$ cat src/rtl/delay_tap_calibrator.sv
// Delay-chain tap calibrator: sweeps taps upward until every trial's return latency meets TARGET, then locks.
// Optional macro DELAY_CAL_CHAIN_RST_EN adds a chain_rst output that flushes the chain between trials.
module delay_tap_calibrator #(
    parameter int TAPS    = 16,
    parameter int TAP_W   = 4,
    parameter int CNT_W   = 8,
    parameter int TARGET  = 6,
    parameter int SAMPLES = 4,
    parameter int TIMEOUT = 200
) (
    input  logic             clk,
    input  logic             rst,
    input  logic             start,
    output logic [TAP_W-1:0] tap_sel,
    output logic             launch,
    input  logic             arrive,
    output logic             busy,
    output logic             done,
    output logic             fail,
    output logic [CNT_W-1:0] lat_out
`ifdef DELAY_CAL_CHAIN_RST_EN
    ,
    output logic             chain_rst
`endif
);

    localparam int                 TRIAL_W     = $clog2(SAMPLES + 1);
    localparam logic [CNT_W-1:0]   CNT_MAX     = '1;
    localparam logic [CNT_W-1:0]   CNT_TIMEOUT = CNT_W'(TIMEOUT);
    localparam logic [CNT_W-1:0]   CNT_TARGET  = CNT_W'(TARGET);
    localparam logic [TAP_W-1:0]   TAP_LAST    = TAP_W'(TAPS - 1);
    localparam logic [TRIAL_W-1:0] TRIAL_END   = TRIAL_W'(SAMPLES);

    typedef enum logic [2:0] {IDLE, LAUNCH, WAIT, SETTLE, JUDGE, FIN} state_t;

    state_t               state_q, state_d;
    logic [TAP_W-1:0]     tap_q, tap_d;
    logic                 launch_q, launch_d;
    logic                 busy_q, busy_d;
    logic                 done_q, done_d;
    logic                 fail_q, fail_d;
    logic [CNT_W-1:0]     lat_q, lat_d;
    logic [CNT_W-1:0]     cnt_q, cnt_d;
    logic [CNT_W-1:0]     min_lat_q, min_lat_d;
    logic [TRIAL_W-1:0]   trial_q, trial_d, trial_inc;
    logic                 sync1_q, sync1_d;
    logic                 arrive_s_q, arrive_s_d;
`ifdef DELAY_CAL_CHAIN_RST_EN
    logic                 chain_rst_q, chain_rst_d;
`endif

    assign trial_inc = trial_q + 1'b1;

    always_comb begin
        state_d    = state_q;
        tap_d      = tap_q;
        fail_d     = fail_q;
        lat_d      = lat_q;
        cnt_d      = cnt_q;
        min_lat_d  = min_lat_q;
        trial_d    = trial_q;
        sync1_d    = arrive;
        arrive_s_d = sync1_q;

        case (state_q)
            IDLE: begin
                if (start) begin
                    tap_d     = '0;
                    trial_d   = '0;
                    fail_d    = 1'b0;
                    min_lat_d = CNT_MAX;
                    state_d   = LAUNCH;
                end
            end
            LAUNCH: begin
                cnt_d   = '0;
                state_d = WAIT;
            end
            WAIT: begin
                // An arrival on the same cycle as the timeout still counts as a valid sample.
                if (arrive_s_q) begin
                    if (cnt_q < min_lat_q) begin
                        min_lat_d = cnt_q;
                    end
                    cnt_d   = '0;
                    state_d = SETTLE;
                end else if (cnt_q == CNT_TIMEOUT) begin
                    fail_d  = 1'b1;
                    state_d = FIN;
                end else if (cnt_q != CNT_MAX) begin
                    cnt_d = cnt_q + 1'b1;
                end
            end
            SETTLE: begin
`ifdef DELAY_CAL_CHAIN_RST_EN
                // Two cycles of chain reset followed by two cycles for the synchroniser to drain.
                if (cnt_q == CNT_W'(3)) begin
                    trial_d = trial_inc;
                    state_d = (trial_inc < TRIAL_END) ? LAUNCH : JUDGE;
                end else begin
                    cnt_d = cnt_q + 1'b1;
                end
`else
                if (!arrive_s_q) begin
                    trial_d = trial_inc;
                    state_d = (trial_inc < TRIAL_END) ? LAUNCH : JUDGE;
                end else if (cnt_q == CNT_TIMEOUT) begin
                    fail_d  = 1'b1;
                    state_d = FIN;
                end else begin
                    cnt_d = cnt_q + 1'b1;
                end
`endif
            end
            JUDGE: begin
                if (min_lat_q >= CNT_TARGET) begin
                    lat_d   = min_lat_q;
                    state_d = FIN;
                end else if (tap_q == TAP_LAST) begin
                    lat_d   = min_lat_q;
                    fail_d  = 1'b1;
                    state_d = FIN;
                end else begin
                    tap_d     = tap_q + 1'b1;
                    trial_d   = '0;
                    min_lat_d = CNT_MAX;
                    state_d   = LAUNCH;
                end
            end
            FIN: begin
                state_d = IDLE;
            end
            default: begin
                state_d = IDLE;
            end
        endcase

        launch_d = (state_d == WAIT);
        busy_d   = (state_d != IDLE);
        done_d   = (state_d == FIN);
`ifdef DELAY_CAL_CHAIN_RST_EN
        chain_rst_d = (state_d == IDLE) || ((state_d == SETTLE) && (cnt_d < CNT_W'(2)));
`endif
    end

    always_ff @(posedge clk) begin
        if (rst) begin
            state_q    <= IDLE;
            tap_q      <= '0;
            launch_q   <= 1'b0;
            busy_q     <= 1'b0;
            done_q     <= 1'b0;
            fail_q     <= 1'b0;
            lat_q      <= '0;
            cnt_q      <= '0;
            min_lat_q  <= CNT_MAX;
            trial_q    <= '0;
            sync1_q    <= 1'b0;
            arrive_s_q <= 1'b0;
`ifdef DELAY_CAL_CHAIN_RST_EN
            chain_rst_q <= 1'b1;
`endif
        end else begin
            state_q    <= state_d;
            tap_q      <= tap_d;
            launch_q   <= launch_d;
            busy_q     <= busy_d;
            done_q     <= done_d;
            fail_q     <= fail_d;
            lat_q      <= lat_d;
            cnt_q      <= cnt_d;
            min_lat_q  <= min_lat_d;
            trial_q    <= trial_d;
            sync1_q    <= sync1_d;
            arrive_s_q <= arrive_s_d;
`ifdef DELAY_CAL_CHAIN_RST_EN
            chain_rst_q <= chain_rst_d;
`endif
        end
    end

    assign tap_sel = tap_q;
    assign launch  = launch_q;
    assign busy    = busy_q;
    assign done    = done_q;
    assign fail    = fail_q;
    assign lat_out = lat_q;
`ifdef DELAY_CAL_CHAIN_RST_EN
    assign chain_rst = chain_rst_q;
`endif

endmodule
$ cat config.mk
export PLATFORM = ihp-sg13g2
export DESIGN_NAME = delay_tap_calibrator
export DESIGN_NICKNAME = d
export VERILOG_FILES = /design/src/rtl/delay_tap_calibrator.sv
export SDC_FILE = /design/constraint.sdc
export NUM_CORES = 1
export LEC_CHECK = 0
export BUFFER_PORTS_ARGS = -buffer_cell sg13g2_buf_4
export CORE_MARGIN = 17
export CORE_UTILIZATION = 60
export CTS_CLUSTER_SIZE = 8
export DETAILED_ROUTE_END_ITERATION = 8
export PLACE_DENSITY = 0.89
export SYNTH_ARGS = -nofsm -noshare
export SYNTH_HDL_FRONTEND = slang
export SYNTH_SLANG_ARGS = --single-unit
$ cat constraint.sdc
create_clock -name clk -period 1.6 [get_ports clk]
set_input_delay 0.32 -clock clk [delete_from_list [all_inputs] [get_ports clk]]
set_output_delay 0.32 -clock clk [all_outputs]
set_load 0.1 [all_outputs]
# [Yosys cells after proc, flatten, opt, wreduce, memory -nomap -nowiden]
# Cells that the tools add are included.
[word_totals] ff_bits=40 latchBits=0 ramBits=0 rom_bits=0 input_bits=4 word_cells=91 memories=0
[classes] add_sub_neg=3 multipliers=0 n_div=0 n_lt_le_gt_ge=3 n_eq_ne=21 shift=0 mux=38 n_bitwise=0 n_reduce_logical=14
[ops] operator="$mux W8" count=12
[ops] operator="$pmux W8 S3" count=2
[ops] operator="$mux W3" count=11
[ops] operator="$ne A2 B2 Y1 const B" count=10
[ops] operator="$pmux W3 S5" count=1
[ops] operator="$mux W4" count=3
[ops] operator="$reduce_and A6 Y1" count=2
[ops] operator="$reduce_bool A3 Y1" count=4
[ops] operator="$reduce_and A5 Y1" count=2
[ops] operator="$eq A3 B2 Y1 const B" count=3
[ops] operator="$pmux W3 S3" count=1
[ops] operator="$add A8 B1 Y8 const B" count=1
[ops] operator="$eq A8 B8 Y1 const B" count=1
[ops] operator="$ge A8 B3 Y1 const B" count=1
[ops] operator="$lt A8 B8 Y1" count=1
[ops] operator="$ne A8 B8 Y1 const B" count=1
[ops] operator="$pmux W4 S2" count=1
[ops] operator="$eq A3 B3 Y1 const B" count=2
[ops] operator="$mux W1" count=6
[ops] operator="$ne A3 B3 Y1 const B" count=2
[ops] operator="$add A4 B1 Y4 const B" count=1
[ops] operator="$eq A4 B4 Y1 const B" count=1
[ops] operator="$pmux W1 S4" count=1
[ops] operator="$reduce_and A4 Y1" count=1
[ops] operator="other kinds (7)" count=8

# [Depth between registers and ports, before layout]
# Gate-level depths: netlist (run 1).
[depth] ltp_word=6 ltp_mapped=8

# [Worst setup path before layout (run 1)]
# Ideal clock, no wire load.
[synth_timing] path_kind="register -> register" from="register tap_q[0] (netlist: tap_sel[0])" to="register min_lat_q[0]" arrival_time_ns=1.256 required_time_ns=1.473 slack_ns=0.217 stages_incl_launch_ff=8 period_less_slack_ns=1.383 path_cell_list="dfrbpq_1 > and2_1 > nand3_1 > a21oi_2 > nor3_2 > nand4_1 > buf_4 > a22oi_1"
[synth_via] elab_chain_len=3
[synth_lines] element="start: declaration" line="37" rtl="logic [TAP_W-1:0] tap_q, tap_d;"
[synth_lines] element="start signal: assignment" line="165" rtl="tap_q <= tap_d;"
[synth_lines] element="$eq A4 B4 Y1" line="119" rtl="end else if (tap_q == TAP_LAST) begin"
[synth_lines] element="$ne A2 B2 Y1 (no source line)"
[synth_lines] element="$reduce_and A6 Y1 (no source line)"
[synth_lines] element="end signal: assignment" line="172" rtl="min_lat_q <= min_lat_d;"
[synth_lines] element="end: declaration" line="44" rtl="logic [CNT_W-1:0] min_lat_q, min_lat_d;"
# Every way passes these cells.
# A chain may end at the register's enable or synchronous reset.

# [Worst setup path in the final report (run 1)]
[layout_timing] from="register min_lat_q[3]" to="register min_lat_q[1]"
[layout_via] elab_chain_len=3 word_cells_on_any_way=5 cone_classes="2 x order compare; 2 x eq/ne; 1 x reduce/logical"
[layout_lines] element="$ge A8 B3 Y1 or $lt A8 B8 Y1 (tied branches)" line="116, 82"
[layout_lines] element="$ne A2 B2 Y1 (no source line)"
[layout_lines] element="$reduce_and A6 Y1 (no source line) *"
# Mark *: on every way between the ends. The rest lies on a longest branch, timed or not.

==> results.md, run 1 <==
* Share of the yosys chip area belonging to registers at 46.3%
* Class of the worst hold path: in2reg
* Period utilization at 81.4%
* Routed len/inst at 20.2 microns
* Routed Antenna Nets at 0
* Critical path type: reg2reg
* Unrepaired setup endpoints after global routing: no
* Number of global-route vias before repair at 2030
* Synth warn at 1
* Full die area at 13900 sq um
* Worst-margin pin slew at 0.263 ns
* Worst Path Required at 1.69 ns
* Synth Area per Inst at 15.4 sq um
* Arrival time worst endpoint at 1.40 ns
* Post-Synthesis Cells at 275
* Initial Utilization at 63.8%
* TritonCTS clock tree: done
* Ys flop type: dfrbpq_1
* Detailed Route WL at 6.88 mm
* P_int at 1630 uW
* Drt drc at 0
* Finish-stage setup viols at 0
* Mapped Area at 4230 sq um
* Highest clock rate at 0.768 GHz
* Leakage at 0.138 uW
* CTS Hold Bufs at 0
* Final core utilization at 72.7%
* Skew-Pair Late Insertion Delay at 0.23 ns
* Total CTS buffers at 9
* Synth top area share at 46.3%
* Clk pwr share at 21.3%
* Hold path depth at 2
* # clock sinks at 40
* Endpoints failing hold at 0
* Final #Nets at 347
* Critical path peak fanout at 8
* Switching pwr at 374 uW
* Post-synth top cells: dfrbpq_1, nand2_1, o21ai_1, a21oi_1, nor2_1
* Initial antenna violation count at 0
* Resize count post-CTS at 0
* Yosys top cell by area: dfrbpq_1
* GRT Total Usage at 7.41%
* Layout cell share with drive strength beyond 1 at 12.0%
* Tmin final at 1.30 ns
* Power Density at 415 nW/um^2
* First-pass GRT wire length at 11.7 mm
* Root buf cell: buf_4
* Max-slew headroom at 89.5%
* Synth area leaders: dfrbpq_1, o21ai_1, a21oi_1, nand2_1, nor2_1
* Setup crit end kind: flop
* Yosys cell types at 36
* First-pass DRT Iterations at 4
* Flop pwr share at 69.0%
* Gpl congestion at 0.444
* Worst-path clk slew at 0.04 ns
* Detailed placement HPWL at 5.21 mm
* Gate power share at 9.7%
* Max-fanout violation count at 0
* CTS max path bufs at 2
* DRT iter0 DRCs at 163
* Ports at 20
* Max Slew Vio Count at 0
* Final Skew at 0.00501 ns
* Setup repair bufs after CTS at 0
* Drt via density at 6.15
* Maximum VDD drop at 3.99 mV
* Synth Register Bits at 40
* Status: completed
* Cell Rows at 21
* Largest net degree at the start of global routing at 9
* Setup tns final at 0 ns
* CP Launch Type: flop
* Number of diodes at 0
* Net Sw Frac at 18.7%
* Register-to-Register Path Depth at 7
* Die height at 118 microns
* H-tree depth at 3
* Die X at 118 microns
* Tap cells at 0
* Grt ovf at 0
* Total number of vias at 2098
* Area growth, synth to finish at 13.9%
* Port Buffers at 19
* Core area at 6630 sq um
* Top-count cell post-synth: dfrbpq_1
* Max-cap violations at 0
-- layout by cell type, fill, tap and decap left out, drive strengths merged --
cell / n
a21o: 2
a21oi: 28
a221oi: 5
a22oi: 10
and2: 6
and3: 2
and4: 2
buf: 39
dfrbpq: 40
inv: 15
nand2: 30
nand2b: 7
nand3: 6
nand3b: 3
nand4: 7
nor2: 28
nor2b: 16
nor3: 5
nor4: 9
o21ai: 28
or2: 5
or3: 3
or4: 2
tiehi: 40
xnor2: 2
xor2: 1
-- kinds of logic after synthesis --
group                  Yosys count  share of synthesized area (%)
AND/OR/NAND/NOR                131                           29.1
other                            1                          0.172
buffers and inverters           27                           6.22
AO/OA/AOI/OAI                   73                           17.1
XOR/XNOR                         3                           1.03
flip-flops                      40                           46.3
-- registers in the layout, indices dropped and copies added, names as in the netlist --
signal	cells
arrive_s_d	1
arrive_s_q	1
busy	1
cnt_q	8
done	1
fail	1
lat_out	8
launch	1
min_lat_q	8
state_q	3
tap_sel	4
trial_q	3
-- worst paths after layout --
kind                start  slack, ns            to
max reg2reg  min_lat_q[3]       0.30  min_lat_q[1]
min                arrive       0.24    arrive_s_d
max          min_lat_q[3]       0.30  min_lat_q[1]
min reg2reg    arrive_s_d       0.26    arrive_s_q
-- metal layers --
| metal | global-route usage [%] | routed length, microns | vias to the layer above |
|---|---|---|---|
| Metal5 | 0 | 0 | - |
| Metal4 | 0 | 278 | 0 |
| Metal3 | 11.0 | 2970 | 65 |
| Metal2 | 19.7 | 3640 | 947 |
| Metal1 | - | - | 1086 |
-- cell type report --
type,instances,area [sq um]
multi-input cells,207,2000
flip-flops and latches,40,1960
fillers,302,1810
repair buffers,30,356
tie cells,40,290
clock buffers,9,131
inverters,15,81.6
-- power by group through the flow --
stage	Sequential [uW]	Combinational [uW]	Clock, uW
floorplan	1410	135	0
global placement	1390	185	0
detailed placement	1400	189	0
CTS	1380	190	439
global route	1380	212	484
finish	1380	193	427
-- critical path, cell delays in order, from the launching register on --
cell,delay [ns]
dfrbpq_1,0.23
nor4_2,0.15
and2_2,0.15
a21oi_2,0.13
nor3_2,0.14
nand4_1,0.11
buf_1,0.15
a22oi_1,0.10
-- metrics by stage --
step	power, uW	instance area [sq um]	setup WS [ns]	instances	hold WS, ns
floorplan	1550	4510	0.217	314	0.246
global placement	1580	4690	0.369	332	0.249
detailed placement	1580	4690	0.332	332	0.252
CTS	2010	4820	0.291	341	0.237
global route	2080	4820	0.134	341	0.217
finish	2000	4820	0.298	341	0.245
Note: power is estimated with default switching activity, not from simulation.
==> run 2: changes to the inputs <==
- ABC_AREA: default -> 1
- CORE_UTILIZATION: 60 -> 53
- PLACE_DENSITY: 0.89 -> 0.84
- clock period: 1.6 -> 1.09 ns (I/O delays scaled with it)
==> results.md, run 2 <==
* Status: complete, but fails checks
* Failing checks: negative setup slack
* Max-cap violations at 0 (unchanged)
* Yosys top cell by area: dfrbpq_1
* Detailed placement HPWL at 5.35 mm (+2.7%)
* Tap cells at 0 (unchanged)
* Crit path max-delay family: simple AND/OR/NAND/NOR gates
* Detailed Route WL at 8.40 mm (+22%)
* Grt ovf at 0 (unchanged)
* Critical path peak fanout at 4 (-4)
* Critical path, cell by cell: inv_2 > nand3_1 > nor4_2 > nand2_2 > nand2_2 > buf_2 > buf_8 > buf_8 > o21ai_1 > a21oi_1
* Worst-path clk slew at 0.05 ns (about the same)
* First-pass DRT Iterations at 4 (unchanged)
* First-pass GRT wire length at 13.2 mm (+12%)
* Flop pwr share at 63.0% (-6.0 points)
* Number of global-route vias before repair at 2202 (+8.5%)
* Max-slew headroom at 92.5% (+3.0 points)
* Share of the yosys chip area belonging to registers at 49.8% (+3.5 points)
* CTS Hold Bufs at 0 (unchanged)
* Post-synth top cells: inv_1, nand2_1, dfrbpq_1, a21oi_1, nor2_1
* Clk pwr share at 21.2% (about the same)
* Final core utilization at 81.0% (+8.3 points)
* GRT Total Usage at 8.14% (+0.74 points)
* Final Skew at 0.00600 ns (+0.000992 ns)
* Setup crit start: min_lat_q[6]
* Final #Nets at 451 (+30%)
* Largest stage delay on the critical path at 0.20 ns (-0.03 ns)
* Synth top area share at 49.8% (+3.5 points)
* Core area at 7110 sq um (+7.2%)
* Routed Antenna Nets at 0 (unchanged)
* Class of the worst hold path: in2reg
* Total number of vias at 2370 (+13%)
* Synth warn at 1 (unchanged)
* P_int at 2630 uW (+62%)
* Commonest non-fill, non-tap cell in the layout: buf_1
* Port Buffers at 19 (unchanged)
* DRT iter0 DRCs at 153 (-6.1%)
* Total CTS buffers at 9 (unchanged)
* CP Capture Point: lat_out[6]
* Mapped Area at 3940 sq um (-6.9%)
* Die height at 120 microns (+1.9%)
* RR Endpoint: lat_out[6]
* Synth area leaders: dfrbpq_1, nand2_1, a21oi_1, inv_1, o21ai_1
* Initial antenna violation count at 0 (unchanged)
* Number of cells on the critical path at 10 (+3)
* Largest net degree at the start of global routing at 9 (unchanged)
* Synth Area per Inst at 14.1 sq um (-8.6%)
* Area growth, synth to finish at 46.1%
* Ports at 20 (unchanged)
* CTS max path bufs at 2 (unchanged)
* Power Density at 576 nW/um^2 (+39%)
* Synth Register Bits at 40 (unchanged)
* Crit path max-delay cell type: nor4_2
* Drt via density at 5.25 (-15%)
* Tmin final at 1.23 ns (-0.0733 ns)
* H-tree depth at 3 (unchanged)
* Die X at 120 microns (+1.9%)
* Cell Rows at 22 (+4.8%)
* TritonCTS clock tree: done
* Drt drc at 0 (unchanged)
* # clock sinks at 40 (unchanged)
* Top-count cell post-synth: inv_1
* Setup WS pre-CTS at -0.0828 ns (-0.415 ns)
* Worst Path Buf+Inv at 4 (+3)
* Yosys cell types at 27 (-25%)
* Period utilization at 113% (+31 points)
* Initial Utilization at 55.4% (-8.4 points)
* Gpl congestion at 0.461 (+3.7%)
* Ys flop type: dfrbpq_1
* Max Slew Vio Count at 0 (unchanged)
* Critical path type: reg2reg
* Worst Path Required at 1.18 ns (-0.51 ns)
* Worst-margin pin slew at 0.188 ns (-0.0745 ns)
* Switching pwr at 684 uW (+83%)
* Final worst slack at -0.139 ns (-0.437 ns)
* Max-fanout violation count at 0 (unchanged)
* Register-to-Register Path Depth at 10 (+3)
* Unrepaired setup endpoints after global routing: yes
* Number of diodes at 0 (unchanged)
* Full die area at 14400 sq um (+3.8%)
* Layout cell share with drive strength beyond 1 at 30.2% (+18 points)
* Net Sw Frac at 20.6% (+1.9 points)
* RR Startpoint: min_lat_q[6]
* Gate power share at 15.8% (+6.1 points)
* Final hold slack at 0.144 ns (-0.101 ns)
* Maximum VDD drop at 5.83 mV (+46%)
* Highest clock rate at 0.814 GHz (+6.0%)
* Finish-stage setup viols at 35 (+35)
* Endpoints failing hold at 0 (unchanged)
* Setup crit end kind: flop
* Skew-Pair Late Insertion Delay at 0.22 ns (about the same)
* Root buf cell: buf_4
* Most frequent cells in the layout: buf_1, tiehi, inv_1
* Leakage at 0.128 uW (-7.0%)
* R2R Setup Slk at -0.14 ns (-0.44 ns)
* CP Launch Type: flop
* Post-Synthesis Cells at 280 (+1.8%)
* Routed len/inst at 18.6 microns (-7.7%)
* Arrival time worst endpoint at 1.32 ns (-0.08 ns)
-- run 2: layout make-up --
class | instances | area [sq um]
tie cells | 40 | 290
inverters | 48 | 287
flip-flops and latches | 40 | 1980
repair buffers | 123 | 1170
multi-input cells | 185 | 1850
clock buffers | 15 | 174
fillers | 280 | 1350
-- run 2: worst reg2reg max path, stage by stage (launching register included) --
cell	delay, ns
dfrbpq_2	0.19
inv_2	0.03
nand3_1	0.10
nor4_2	0.20
nand2_2	0.10
nand2_2	0.05
buf_2	0.09
buf_8	0.08
buf_8	0.07
o21ai_1	0.08
a21oi_1	0.10
-- run 2: what timing repair did --
action,in CTS,in global routing
resized for setup,47,32
setup endpoints to repair,33,37
pin swaps,11,19
setup buffers,29,15
-- run 2: metrics by stage --
stage / instances / instance area, sq um / TNS (ns) / total power (uW)
after global routing: 451 / 5750 / -6.86 / 3450
after CTS: 440 / 5520 / -0.816 / 3260
final: 451 / 5750 / -3.30 / 3320
after detailed placement: 397 / 4970 / -1.48 / 2500
after floorplan: 319 / 4260 / -0.662 / 2370
after global placement: 397 / 4970 / -0.320 / 2490
-- run 2: worst min path at each step --
stage / startpoint / endpoint / slack, ns / depth (start not counted)
finish: arrive / arrive_s_d / 0.14 / 2
global route: arrive / arrive_s_d / 0.12 / 2
CTS: arrive / arrive_s_d / 0.13 / 2
detailed placement: arrive_s_d / arrive_s_q / 0.25 / 1
global placement: arrive_s_d / arrive_s_q / 0.25 / 1
floorplan: arrive_s_d / arrive_s_q / 0.25 / 1
-- run 2: metal layers --
| layer | global-route usage (%) | routed length [microns] | up-vias |
|---|---|---|---|
| Metal1 | - | - | 1240 |
| Metal2 | 23.0 | 4530 | 1019 |
| Metal3 | 11.0 | 3220 | 111 |
| Metal4 | 0 | 648 | 0 |
| Metal5 | 0 | 0 | - |
-- run 2: power groups by stage --
stage | registers, uW | logic (uW) | clock network [uW]
after floorplan | 2140 | 231 | 0
after global placement | 2100 | 392 | 0
after detailed placement | 2100 | 400 | 0
after CTS | 2080 | 450 | 727
after global routing | 2090 | 574 | 788
final | 2090 | 525 | 703
-- run 2: cells by family (layout without fill, tap and decap cells) --
logic type | Yosys count | after routing | share of synthesized area, %
AO/OA/AOI/OAI | 58 | 58 | 14.0
XOR/XNOR | 2 | 2 | 0.737
buffers and inverters | 54 | 186 | 8.34
flip-flops | 40 | 40 | 49.8
other | 1 | 40 | 0.184
AND/OR/NAND/NOR | 125 | 125 | 27.0
==> run 3: changes to the inputs <==
--- a/config.mk
+++ b/config.mk
@@ -12,5 +12,5 @@
 export CTS_CLUSTER_SIZE = 8
 export DETAILED_ROUTE_END_ITERATION = 8
-export PLACE_DENSITY = 0.84
+export PLACE_DENSITY = 0.77
 export SYNTH_ARGS = -nofsm -noshare
 export SYNTH_HDL_FRONTEND = slang
==> constraint.sdc (replaced) <==
create_clock -name clk -period 1.09 [get_ports clk]
set_input_delay 0.218 -clock clk [delete_from_list [all_inputs] [get_ports clk]]
set_output_delay 0.218 -clock clk [all_outputs]
set_load 0.005 [all_outputs]
==> results.md, run 3 (synthesis gave the netlist of run 2 again) <==
* DRT iter0 DRCs at 109 (-29%)
* Leakage at 0.130 uW (+1.0%)
* Layout Cells excl Fill at 440 (-2.4%)
* Number of global-route vias before repair at 2178 (-1.1%)
* Setup WS pre-CTS at -0.0969 ns (-0.0141 ns)
* Initial Utilization at 55.4% (unchanged)
* Drt via density at 5.03 (-4.3%)
* Worst-path clk slew at 0.05 ns (about the same)
* Worst Path Required at 1.19 ns (about the same)
* Max Slew Vio Count at 0 (unchanged)
* Failing checks: negative setup slack
* Unrepaired setup endpoints after global routing: yes
* Skew-Pair Late Insertion Delay at 0.23 ns (about the same)
* Core area at 7110 sq um (unchanged)
* Setup crit end kind: flop
* Class of the worst hold path: in2reg
* Routed Antenna Nets at 0 (unchanged)
* Metal4 Use GR at 0.330% (+0.33 points)
* Routed len/inst at 17.0 microns (-8.7%)
* Tmin final at 1.18 ns (-0.0459 ns)
* Max-slew headroom at 92.4% (about the same)
* CTS max path bufs at 2 (unchanged)
* Critical path type: reg2reg
* Metal2 Usage GRT at 18.4% (-4.7 points)
* Dpl cells at 400 (+0.76%)
* First-pass DRT Iterations at 4 (unchanged)
* Drt drc at 0 (unchanged)
* Layout cell share with drive strength beyond 1 at 27.5% (-2.7 points)
* Total CTS buffers at 9 (unchanged)
* TritonCTS clock tree: done
* Total number of vias at 2212 (-6.7%)
* Final worst slack at -0.0928 ns (+0.0459 ns)
* Period utilization at 109% (-4.2 points)
* Fillcell total at 311 (+11%)
* Largest net degree at the start of global routing at 9 (unchanged)
* Die X at 120 microns (unchanged)
* Endpoints failing hold at 0 (unchanged)
* Commonest non-fill, non-tap cell in the layout: buf_1
* # clock sinks at 40 (unchanged)
* Root buf cell: buf_4
* Highest clock rate at 0.845 GHz (+3.9%)
* H-tree depth at 3 (unchanged)
* Tap cells at 0 (unchanged)
* Status: complete, but fails checks
* Final hold slack at 0.138 ns (-0.00532 ns)
* Port Buffers at 19 (unchanged)
* GRT Total Usage at 7.18% (-0.96 points)
* Detailed Route WL at 7.49 mm (-11%)
* Number of diodes at 0 (unchanged)
* Gpl congestion at 0.445 (-3.4%)
* First-pass GRT wire length at 11.8 mm (-11%)
* Worst-margin pin slew at 0.190 ns (+0.00164 ns)
* Final #Nets at 439 (-2.7%)
* Initial antenna violation count at 0 (unchanged)
* Detailed placement HPWL at 5.21 mm (-2.6%)
* Arrival time worst endpoint at 1.28 ns (-0.04 ns)
* Area growth, synth to finish at 42.3%
* Final core utilization at 78.8% (-2.1 points)
* Ports at 20 (unchanged)
* Cell Rows at 22 (unchanged)
* Die height at 120 microns (unchanged)
* Critical path peak fanout at 4 (unchanged)
* Finish-stage setup viols at 30 (-14%)
* Full die area at 14400 sq um (unchanged)
* GRT Metal3 Usage at 10.9% (-0.076 points)
* Max-cap violations at 0 (unchanged)
* Final Skew at 0.00681 ns (+0.000801 ns)
* Maximum VDD drop at 6.12 mV (+5.0%)
* Max-fanout violation count at 0 (unchanged)
* Power Density at 582 nW/um^2 (+1.0%)
* CP Launch Type: flop
* Busiest layer in global routing: Metal2
* Grt ovf at 0 (unchanged)
* Most frequent cells in the layout: buf_1, tiehi, inv_1
[run 3: changes by cell type in the layout (fill, tap and decap cells not counted), sizes merged]
cell / before / now
buf: 138 / 127
[run 3: what timing repair did]
action                                 in CTS  in global routing
setup buffers                              18                 12
gates cloned                                0                  0
pin swaps                                   6                 19
hold buffers                                0                  0
setup endpoints to repair                  31                 38
gates resized for setup                    17                 39
endpoints found under the hold margin       0                  0
[run 3: area by class of cell]
cell class              count  area [sq um]  area share [%]
clock buffers              16           181            3.24
inverters                  48           285            5.09
multi-input cells         185          1810            32.3
flip-flops and latches     40          1980            35.3
tie cells                  40           290            5.18
repair buffers            111          1060            18.9
[run 3: report_power, final]
| part | total [uW] | internal [uW] | switching [uW] |
|---|---|---|---|
| Clock | 719 | 375 | 344 |
| Combinational | 452 | 200 | 252 |
| Sequential | 2090 | 2050 | 40.2 |
[run 3: worst paths after layout]
kind                                  from    endpoint  slack, ns  cells past startpoint
worst max register to register    cnt_q[1]        done      -0.09                     10
worst max-delay path              cnt_q[1]        done      -0.09                     10
worst min register to register  arrive_s_d  arrive_s_q       0.26                      1
worst min-delay path                   rst    cnt_q[3]       0.14                      2
[run 3: metrics by stage]
step | setup TNS, ns | total power [uW] | area (sq um)
after global routing | -5.03 | 3390 | 5600
after CTS | -1.22 | 3200 | 5380
after global placement | -0.472 | 2450 | 5020
after floorplan | -0.243 | 2330 | 4250
after detailed placement | -1.46 | 2460 | 5020
final | -1.75 | 3260 | 5600
[run 3: layer usage]
metal / up-vias / routed length (microns)
Metal5: - / 0
Metal4: 0 / 338
Metal3: 70 / 2960
Metal2: 933 / 4190
Metal1: 1209 / -
[run 3: critical path: stages (launching register included)]
cell and delay [ns]:
dfrbpq_2 0.20, buf_8 0.08, nor2_2 0.06, inv_2 0.05, buf_8 0.08, nor2_2 0.05
nand3_1 0.10, a221oi_1 0.19, a221oi_1 0.07, buf_2 0.10, nor3_2 0.07
